### src/rtl/bitsplit_ctrl.sv
// bitsplit_ctrl: two-port arbiter and sequencer for the byte bit-splitter path.
// It accepts a byte from one of two valid/ready requesters and loads it into a
// PISO. The byte is shifted out LSB first over 8 cycles. Even-slot bits go to
// the even SIPO and odd-slot bits go to the odd SIPO. The two nibbles are then
// presented on a valid/ready output port.
//
// Ports:
//   clk, rst                        clock, synchronous active-high reset
//   req0_valid/req0_data/req0_ready requester 0 byte handshake
//   req1_valid/req1_data/req1_ready requester 1 byte handshake
//   ld                              one-cycle load strobe per byte
//   ser_even, ser_odd               serial even/odd bit during SHIFT, else 0
//   out_valid/out_ready             nibble-pair handshake
//   out_even, out_odd, out_src      {d6,d4,d2,d0}, {d7,d5,d3,d1}, source index
//   busy                            high whenever not IDLE
//
// Build option:
//   BITSPLIT_CTRL_RR_EN  round-robin arbitration (default: fixed priority, req0 wins)
module bitsplit_ctrl (
  input  logic       clk,
  input  logic       rst,
  input  logic       req0_valid,
  input  logic [7:0] req0_data,
  output logic       req0_ready,
  input  logic       req1_valid,
  input  logic [7:0] req1_data,
  output logic       req1_ready,
  output logic       ld,
  output logic       ser_even,
  output logic       ser_odd,
  output logic       out_valid,
  input  logic       out_ready,
  output logic [3:0] out_even,
  output logic [3:0] out_odd,
  output logic       out_src,
  output logic       busy
);

  typedef enum logic [1:0] {
    S_IDLE,
    S_LOAD,
    S_SHIFT,
    S_DONE
  } state_t;

  state_t     r_state;
  state_t     w_next;
  logic [7:0] r_data;
  logic [7:0] r_piso;
  logic [3:0] r_even;
  logic [3:0] r_odd;
  logic [2:0] r_cnt;
  logic       r_phase;
  logic       r_src;
  logic       w_accept;
  logic       w_gnt_sel;

  // A grant only happens in IDLE, and never while reset is asserted.
  assign w_accept = (r_state == S_IDLE) && (req0_valid || req1_valid) && !rst;

`ifdef BITSPLIT_CTRL_RR_EN
  logic r_last;

  // On contention, grant the requester not granted last.
  always_comb begin
    w_gnt_sel = !req0_valid;
    if (req0_valid && req1_valid) begin
      w_gnt_sel = !r_last;
    end
  end

  // r_last resets to 1 so that requester 0 wins the first contention.
  always_ff @(posedge clk) begin
    if (rst) begin
      r_last <= 1'b1;
    end else if (w_accept) begin
      r_last <= w_gnt_sel;
    end
  end
`else
  // Fixed priority: requester 1 is granted only when requester 0 is idle.
  assign w_gnt_sel = !req0_valid;
`endif

  always_ff @(posedge clk) begin
    if (rst) begin
      r_state <= S_IDLE;
    end else begin
      r_state <= w_next;
    end
  end

  always_ff @(posedge clk) begin
    if (rst) begin
      r_data  <= '0;
      r_piso  <= '0;
      r_even  <= '0;
      r_odd   <= '0;
      r_cnt   <= '0;
      r_phase <= 1'b0;
      r_src   <= 1'b0;
    end else begin
      case (r_state)
        S_IDLE: begin
          if (w_accept) begin
            r_data <= w_gnt_sel ? req1_data : req0_data;
            r_src  <= w_gnt_sel;
          end
        end
        S_LOAD: begin
          r_piso  <= r_data;
          r_phase <= 1'b0;
          r_cnt   <= '0;
          r_even  <= '0;
          r_odd   <= '0;
        end
        S_SHIFT: begin
          r_piso <= {1'b0, r_piso[7:1]};
          // Each SIPO shifts right with the new bit at the MSB.
          // After 4 shifts its first bit sits in bit 0.
          if (!r_phase) begin
            r_even <= {r_piso[0], r_even[3:1]};
          end else begin
            r_odd  <= {r_piso[0], r_odd[3:1]};
          end
          r_phase <= !r_phase;
          r_cnt   <= r_cnt + 3'd1;
        end
        default: ;
      endcase
    end
  end

  always_comb begin
    w_next     = r_state;
    req0_ready = 1'b0;
    req1_ready = 1'b0;
    ld         = 1'b0;
    ser_even   = 1'b0;
    ser_odd    = 1'b0;
    out_valid  = 1'b0;
    out_even   = '0;
    out_odd    = '0;
    out_src    = 1'b0;
    busy       = (r_state != S_IDLE);
    case (r_state)
      S_IDLE: begin
        if (w_accept) begin
          req0_ready = !w_gnt_sel;
          req1_ready = w_gnt_sel;
          w_next     = S_LOAD;
        end
      end
      S_LOAD: begin
        ld     = 1'b1;
        w_next = S_SHIFT;
      end
      S_SHIFT: begin
        ser_even = !r_phase && r_piso[0];
        ser_odd  = r_phase && r_piso[0];
        if (r_cnt == 3'd7) begin
          w_next = S_DONE;
        end
      end
      S_DONE: begin
        out_valid = 1'b1;
        out_even  = r_even;
        out_odd   = r_odd;
        out_src   = r_src;
        if (out_ready) begin
          w_next = S_IDLE;
        end
      end
      default: w_next = S_IDLE;
    endcase
  end

endmodule

### config.mk
export PLATFORM = asap7
export DESIGN_NAME = bitsplit_ctrl
export DESIGN_NICKNAME = d
export VERILOG_FILES = /design/src/rtl/bitsplit_ctrl.sv
export SDC_FILE = /design/constraint.sdc
export NUM_CORES = 1
export LEC_CHECK = 0
export ABC_AREA = 1
export ABC_CLOCK_PERIOD_IN_PS = 230
export BUFFER_PORTS_ARGS = -buffer_cell BUFx2_ASAP7_75t_R
export CORE_ASPECT_RATIO = 0.6
export CORE_MARGIN = 0.5
export CORE_UTILIZATION = 50
export CORNER = TC
export DETAILED_ROUTE_END_ITERATION = 8
export GPL_ROUTABILITY_DRIVEN = 0
export PLACE_DENSITY_LB_ADDON = 0.05
export SYNTH_ARGS = -nofsm -noshare
export SYNTH_HDL_FRONTEND = slang
export SYNTH_SLANG_ARGS = --single-unit
### constraint.sdc
# times in ps, capacitances in fF
create_clock -name clk -period 230 [get_ports clk]
set_clock_uncertainty 15 [all_clocks]
set_input_delay 46 -clock clk [delete_from_list [all_inputs] [get_ports clk]]
set_output_delay 46 -clock clk [all_outputs]
set_load 5 [all_outputs]
* Word-level counts from Yosys, hierarchy flattened
Index checks and enable logic that the tools add are counted.
Storage, ports and cells: flip-flop bits (word level) 31, input port bits 21, output and inout bits 16, word-level logic and storage cells 56
Cells by class: add/sub/neg operators 1, equal/unequal tests 9, muxes and demuxes 23, reduce and logical (&&, ||, !) cells 15
Operators with widths (number):
- $mux W4 | 4
- $pmux W4 S2 | 2
- $pmux W8 S2 | 1
- $ne A2 B2 Y1 const B | 5
- $mux W1 | 9
- $mux W8 | 1
- $pmux W2 S4 | 1
- $mux W2 | 3
- $pmux W3 S2 | 1
- $reduce_and A2 Y1 | 3
- $eq A2 B2 Y1 const B | 2
- $logic_and A1 B1 Y1 | 4
- $reduce_bool A2 Y1 | 2
- $add A3 B1 Y3 const B | 1
- $eq A3 B3 Y1 const B | 1
- $logic_not A1 Y1 | 3
- $reduce_and A3 Y1 | 1
- $eq A2 B1 Y1 const B | 1
- $logic_not A2 Y1 | 1
- $pmux W1 S2 | 1
- $logic_or A1 B1 Y1 | 1

* Logic depth before layout (Yosys ltp)
Gate-level depths: netlist of the first run.
depth in word-level cells 5, gate-level depth with buffers 7

* Worst setup path after synthesis of the first run
OpenSTA, ideal clock, no wires.
kind reg-to-output, start point reg r_state[1], end point out ser_even, arrival time 198.0 ps, data required time 169.0 ps, setup slack -29.0 ps, cell stages (with the launch flop) 5, cells stage by stage DFFHQNx1 INVx3 NAND2x1 OR3x1 INVx1
On the way: cells in the longest elaborated chain, start to end 2
RTL lines:
- from (decl) | line 46 | state_t r_state;
- from (signal assigned) | line 89 | r_state <= w_next;
- $eq A2 B2 Y1 | line 146 | case (r_state)
- $mux W1 | line 146
- to (decl) | line 29 | output logic ser_even,
Every way passes these cells.

* Worst setup path in the final report of the first run
start point reg r_state[0], end point out req0_ready
On the way: cells in the longest elaborated chain, start to end 5
RTL lines:
- $logic_not A2 Y1 * | line 59, 146
- $logic_and A1 B1 Y1 (2 in series) | line 59 | assign w_accept = (r_state == S_IDLE) && (req0_valid || req1_valid) && !rst;
- $mux W1 | line 148 | if (w_accept) begin
- $mux W1 * | line 146
- to (decl) | line 24 | output logic req0_ready,
Mark *: on every way between the ends. The rest lies on a longest branch, timed or not.

==> summary.txt, run 1 <==
Setup path
  • R2R setup slack: -25 ps
  • WP buf/inv: 2
  • Crit path max-delay family: flip-flops
  • Worst Setup End Kind: output pin
  • R2r startpoint: r_state[1]
  • Max FO, Critical Path: 3
  • Worst EP required: 169 ps
  • Worst path max stage delay: 64 ps
  • Crit-path cells: BUFx3 > NAND2x2 > NOR2x2 > AND3x4 > BUFx6f
  • Worst setup SP type: register
  • Slowest cell on the critical path: DFFHQNx1
  • Worst Path Arrival: 228 ps
  • Critical Path Source: r_state[0]
  • Setup CP Type: reg2out

Power and ir drop
  • Power, Total: 0.000459 W
  • Sw frac: 0.355
  • Clk pwr share: 0.212
  • VDD IR-drop max: 6.20 mV
  • Reg power frac: 0.391
  • Pleak: 37.4 nW
  • Pwr/cell area: 12,800 mW/mm²
  • P_sw: 0.000163 W
  • Internal: 0.000296 W
  • Comb pwr share: 0.397

Layout
  • Antenna cells: 0
  • Fraction of layout cells with a size suffix above 1: 0.383
  • Area growth, synth to finish: 32.2%
  • Final core utilization: 0.671
  • Final net count: 307

Timing
  • FMAX: 3460 MHz
  • Fin. max-slew vios: 0
  • Tmin final: 289 ps
  • Part of the cycle the worst path needs: 1.26
  • RSZ-0062 raised after global routing: yes
  • Final setup margin: -58.7 ps
  • Final Setup Violations: 45
  • Final hold violations: 0
  • Slew HR: 0.738
  • Slew at the pin closest to its max-slew limit: 83.8 ps

Place
  • Post-DP HPWL: 317 µm
  • IO buf count: 36

Synth
  • #FFs+latches synth: 31
  • Post-Syn Area: 27.2 µm²
  • Post-synth top area share: 0.332
  • Post-synthesis cell type count: 24
  • Yosys warns: 1
  • Ys async rst share: 0
  • Share of the yosys chip area belonging to registers: 0.332
  • Area contributors post-synth: DFFHQNx1 33%, AOI21x1 11%, NAND2x1 11%
  • Area leader, netlist: DFFHQNx1
  • Synth Area per Inst: 0.124 µm²
  • Post-synthesis cell count: 219
  • Most common cell in the netlist: INVx1
  • Synth Flop Type: DFFHQNx1
  • Post-synth top cells: 39 x INVx1, 34 x NAND2x1, 31 x DFFHQNx1
  • Syn_nets: 240

Floorplan
  • Die Ht: 6.71 µm
  • Die W: 10.5 µm
  • I/O pin total: 37
  • Die area: 70.6 µm²
  • Core area: 53.6 µm²
  • Starting density of the core: 0.507
  • Cell Rows: 21

Clocking
  • Max Root-Sink Buffers: 2
  • Clk Latency, worst-skew pair: 51 ps
  • Inserted Clock Buffers: 5
  • Worst-path clk slew: 30 ps
  • Clk Tree Root Cell: BUFx2
  • TritonCTS clock tree: built
  • Clock sinks: 31
  • H-tree levels: 2

GRT
  • M2 Use GR: 0.241
  • First-pass GRT wire length: 764 µm
  • GR Util M3: 0.140
  • Largest net degree at the start of global routing: 38
  • M4 Usage GRT: 0.0282
  • Grt ovf: 0
  • Global-route usage over all layers: 0.0880
  • Number of global-route vias before repair: 1,693
  • Gr busiest metal: M2

Drt
  • Vias/cell: 5.66
  • Vias: 1,862
  • DRC viols: 0
  • Drt pass-1 iters: 3
  • Iteration-0 DRC Markers: 40
  • Wire per inst: 1.37 µm
  • Total Wirelength: 451 µm
  • Post-route ant nets: 0

Hold path
  • Hold WC Path Type: in2reg
  • Hold Crit Start: out_ready

Run status
  • Status: complete, but fails checks
  • Failing checks: negative setup slack

Run
  • Max-cap violations: 0
routing by layer:
| layer | share of wire | routed length [µm] |
|---|---|---|
| M2 | 0.51 | 228 |
| M3 | 0.39 | 177 |
| M4 | 0.073 | 33 |
| M5 | 0.024 | 11 |
| M6 | 0 | 0 |
| M7 | 0 | 0 |
worst register-to-register path: stages, from the launching register on:
cell and delay (ps):
DFFHQNx2 81, INVx3 19, BUFx6f 19, BUFx6f 15, NOR2x2 11, BUFx6f 28, NOR2x2 24, NAND2x1 15
AOI21x1 13
final timing paths:
kind	endpoint	depth (start not counted)
setup reg to reg	r_piso[7]	8
hold reg to reg	r_odd[0]	1
hold / removal	r_state[1]	4
setup / recovery	req0_ready	5
flip-flops by register name, indices dropped and copies added (netlist names):
signal / flops
r_phase: 1
r_data: 8
r_cnt: 3
r_even: 4
r_src: 1
r_piso: 8
r_state: 2
r_odd: 4
per-stage QoR:
step / setup TNS [ps] / std cells / area (µm²) / setup slack (ps) / hold WS [ps]
after floorplan: -7.39 / 219 / 27.4 / -6.50 / 35.2
after global placement: -10.6 / 308 / 31.9 / -7.01 / 36.5
after detailed placement: -15.6 / 308 / 31.9 / -8.88 / 37.2
after CTS: -917 / 325 / 35.2 / -59.1 / 5.28
after global routing: -1606 / 329 / 35.9 / -69.5 / 5.00
final: -1226 / 329 / 35.9 / -58.7 / 7.24
cell usage in the layout (no fill, tap or decap), drive strengths merged, types with 2 or more instances in the layout:
master and instances:
AND3 3, NOR2 14, AND2 11, AOI22 7, BUF 77, AOI21 26, OR3 7, DFFHQN 31
OAI21 21, NAND3 6, INV 43, NAND2 37, AO21 2
kinds of logic after synthesis:
logic type,Yosys count,synth area share
AO/OA/AOI/OAI,57,0.249
buffers and inverters,53,0.124
flip-flops,31,0.332
AND/OR/NAND/NOR,78,0.294
area by class of cell:
type / count / area [µm²]
repair buffers: 69 / 7.67
multi-input cells: 136 / 15.2
flip-flops and latches: 31 / 9.05
inverters: 43 / 2.08
clock buffers: 8 / 0.671
well taps: 42 / 1.22
fillers: 306 / 17.6
power groups by stage:
stage / clock network, W / logic (W) / registers [W]
after floorplan: 0 / 0.000115 / 0.000187
after global placement: 0 / 0.000143 / 0.000187
after detailed placement: 0 / 0.000143 / 0.000187
after CTS: 0.0000990 / 0.000173 / 0.000180
after global routing: 0.000104 / 0.000190 / 0.000180
final: 0.0000975 / 0.000182 / 0.000180
timing repair:
item	CTS	global route
endpoints found under the setup margin	25	45
hold buffers	0	0
pin swaps	17	8
setup buffers	9	7
cloned	1	0
resized for setup	64	10
Power figures use the tool's default switching activity.
==> inputs of run 2 (changes only) <==
CAP_MARGIN = 25   (was unset)
TNS_END_PERCENT = 5   (was unset)
==> summary.txt, run 2 (synthesis results as in run 1) <==
Timing
  • Sum Neg Setup Slack: -769 ps (+457 ps)
  • Final Setup Violations: 28 (-38%)
  • Slew HR: 0.806 (+0.0681)
  • Final setup margin: -54.5 ps (+4.17 ps)
  • FMAX: 3510 MHz (+1.5%)
  • Tmin final: 285 ps (-4.17 ps)
  • Part of the cycle the worst path needs: 1.24 (-0.0181)
  • Slew at the pin closest to its max-slew limit: 62.0 ps (-21.8 ps)
  • RSZ-0062 raised after global routing: yes
  • Fin. max-slew vios: 0 (unchanged)
  • Final hold violations: 0 (unchanged)

Setup path
  • Worst R2R End: r_piso[1]
  • R2R cell count: 6 (-2)
  • R2r startpoint: r_state[1]
  • Max FO, Critical Path: 5 (+2)
  • R2R setup slack: -3 ps (+21 ps)
  • Crit-path cells: INVx3 > NAND2x2 > OR3x1 > INVx2 > BUFx6f
  • Critical Path Source: r_state[1]
  • Worst path max stage delay: 80 ps (+17 ps)
  • Worst Path Arrival: 224 ps (-4 ps)
  • Crit path to: ser_even
  • Slowest cell on the critical path: DFFHQNx2
  • Worst Setup End Kind: output pin
  • Worst EP required: 169 ps (about the same)
  • Setup CP Type: reg2out
  • Worst setup SP type: register

Clocking
  • Clk Latency, worst-skew pair: 50 ps (about the same)
  • Hold_buf cts: 0 (unchanged)
  • Max Root-Sink Buffers: 2 (unchanged)
  • Inserted Clock Buffers: 5 (unchanged)
  • TritonCTS clock tree: built
  • Clk Tree Root Cell: BUFx2
  • Clock sinks: 31 (unchanged)
  • H-tree levels: 2 (unchanged)
  • Worst-path clk slew: 28 ps (-2 ps)

Layout
  • Antenna cells: 0 (unchanged)
  • Area growth, synth to finish: 25.3%
  • Final instance area: 34.1 µm² (-5.2%)
  • Fraction of layout cells with a size suffix above 1: 0.356 (-0.0272)
  • Leading cell type in the layout, fill and taps excluded: INVx1
  • Final net count: 298 (-2.9%)
  • Top Registers: r_data: 8 flops, r_piso: 8 flops
  • Most frequent cells in the layout: 38 x INVx1, 33 x NAND2x1, 30 x DFFHQNx1, 28 x BUFx2, 26 x AOI21x1

Place
  • Placed inst area: 32.0 µm² (about the same)
  • Setup WS pre-CTS: -9.39 ps (-0.508 ps)
  • IO buf count: 36 (unchanged)
  • Post-DP HPWL: 322 µm (+1.6%)

Drt
  • Drt pass-1 iters: 4 (+1)
  • Post-route ant nets: 0 (unchanged)
  • Vias/cell: 5.51 (-2.6%)
  • Iteration-0 DRC Markers: 6 (-85%)
  • Vias: 1,764 (-5.3%)
  • Wire per inst: 1.28 µm (-6.8%)
  • Total Wirelength: 409 µm (-9.3%)
  • DRC viols: 0 (unchanged)

Power and ir drop
  • Comb pwr share: 0.363 (-0.034)
  • VDD IR-drop max: 5.21 mV (-16%)
  • Pwr/cell area: 12,200 mW/mm² (-4.3%)
  • Internal: 0.000267 W (-9.9%)
  • Sw frac: 0.359 (+0.00480)
  • Pleak: 33.7 nW (-9.8%)
  • P_sw: 0.000150 W (-8.0%)
  • Reg power frac: 0.430 (+0.039)
  • Clk pwr share: 0.207 (-0.005)

GRT
  • Number of global-route vias before repair: 1,637 (-3.3%)
  • Largest net degree at the start of global routing: 38 (unchanged)
  • First-pass GRT wire length: 714 µm (-6.5%)
  • Grt ovf: 0 (unchanged)
  • Global-route usage over all layers: 0.0807 (-0.00730)

Floorplan
  • Die area: 70.6 µm² (unchanged)
  • Cell Rows: 21 (unchanged)
  • Die W: 10.5 µm (unchanged)
  • I/O pin total: 37 (unchanged)
  • Core area: 53.6 µm² (unchanged)
  • Die Ht: 6.71 µm (unchanged)
  • Starting density of the core: 0.507 (unchanged)

Run status
  • Failing checks: negative setup slack
  • Status: complete, but fails checks

Hold path
  • Hold WC Path Type: in2reg

Run
  • Max-cap violations: 0 (unchanged)
run 2: cell count changes in the layout (fill, tap and decap cells not counted), sizes merged:
cell,before,now
BUF,77,69
NOR2,14,13
run 2: what timing repair did:
action                     4_1_cts  5_1_grt
setup buffers                    2        1
setup endpoints to repair       26       35
pin swaps                       16       10
gates resized for setup         43        2
run 2: through the flow:
stage	std cells	utilization	hold slack [ps]	power (W)
floorplan	219	-	35.2	0.000302
global placement	309	0.596	36.5	0.000328
detailed placement	309	0.596	36.6	0.000328
CTS	319	0.633	7.72	0.000419
global route	320	0.636	8.04	0.000432
finish	320	0.636	8.99	0.000417
run 2: worst min path at each step:
stage	from	end	slack (ps)	cells past startpoint
floorplan	r_odd[0]	r_odd[0]	35	1
global placement	r_odd[0]	r_odd[0]	37	1
detailed placement	r_odd[0]	r_odd[0]	37	1
CTS	out_ready	r_state[1]	8	4
global route	out_ready	r_state[1]	8	4
finish	out_ready	r_state[1]	9	4
run 2: cell type report:
class / count / area (µm²)
clock buffer: 8 / 0.583
sequential: 31 / 9.05
fill: 298 / 19.5
timing repair buffer: 61 / 6.18
inverter: 43 / 2.01
tap: 42 / 1.22
multi-input combinational: 135 / 15.0
run 2: power by group through the flow:
stage | clock network, W | registers, W | logic [W]
after floorplan | 0 | 0.000187 | 0.000114
after global placement | 0 | 0.000186 | 0.000142
after detailed placement | 0 | 0.000186 | 0.000142
after CTS | 0.0000886 | 0.000179 | 0.000151
after global routing | 0.0000938 | 0.000180 | 0.000158
final | 0.0000865 | 0.000179 | 0.000151
run 2: worst max-delay path: cells and delay by family, from the launching register on:
family                 cells  cell delay [ps]
AND/OR/NAND/NOR            2               45
flip-flops                 1               80
buffers and inverters      3               48
run 2: metal layers:
metal | wire length [µm] | part of all wire | vias to the layer above | global-route usage
M7 | 0 | 0 | - | 0
M6 | 0 | 0 | 0 | 0
M5 | 6 | 0.015 | 0 | 0.0181
M4 | 33 | 0.081 | 15 | 0.0351
M3 | 149 | 0.36 | 73 | 0.116
M2 | 220 | 0.54 | 876 | 0.231
M1 | - | - | 800 | -
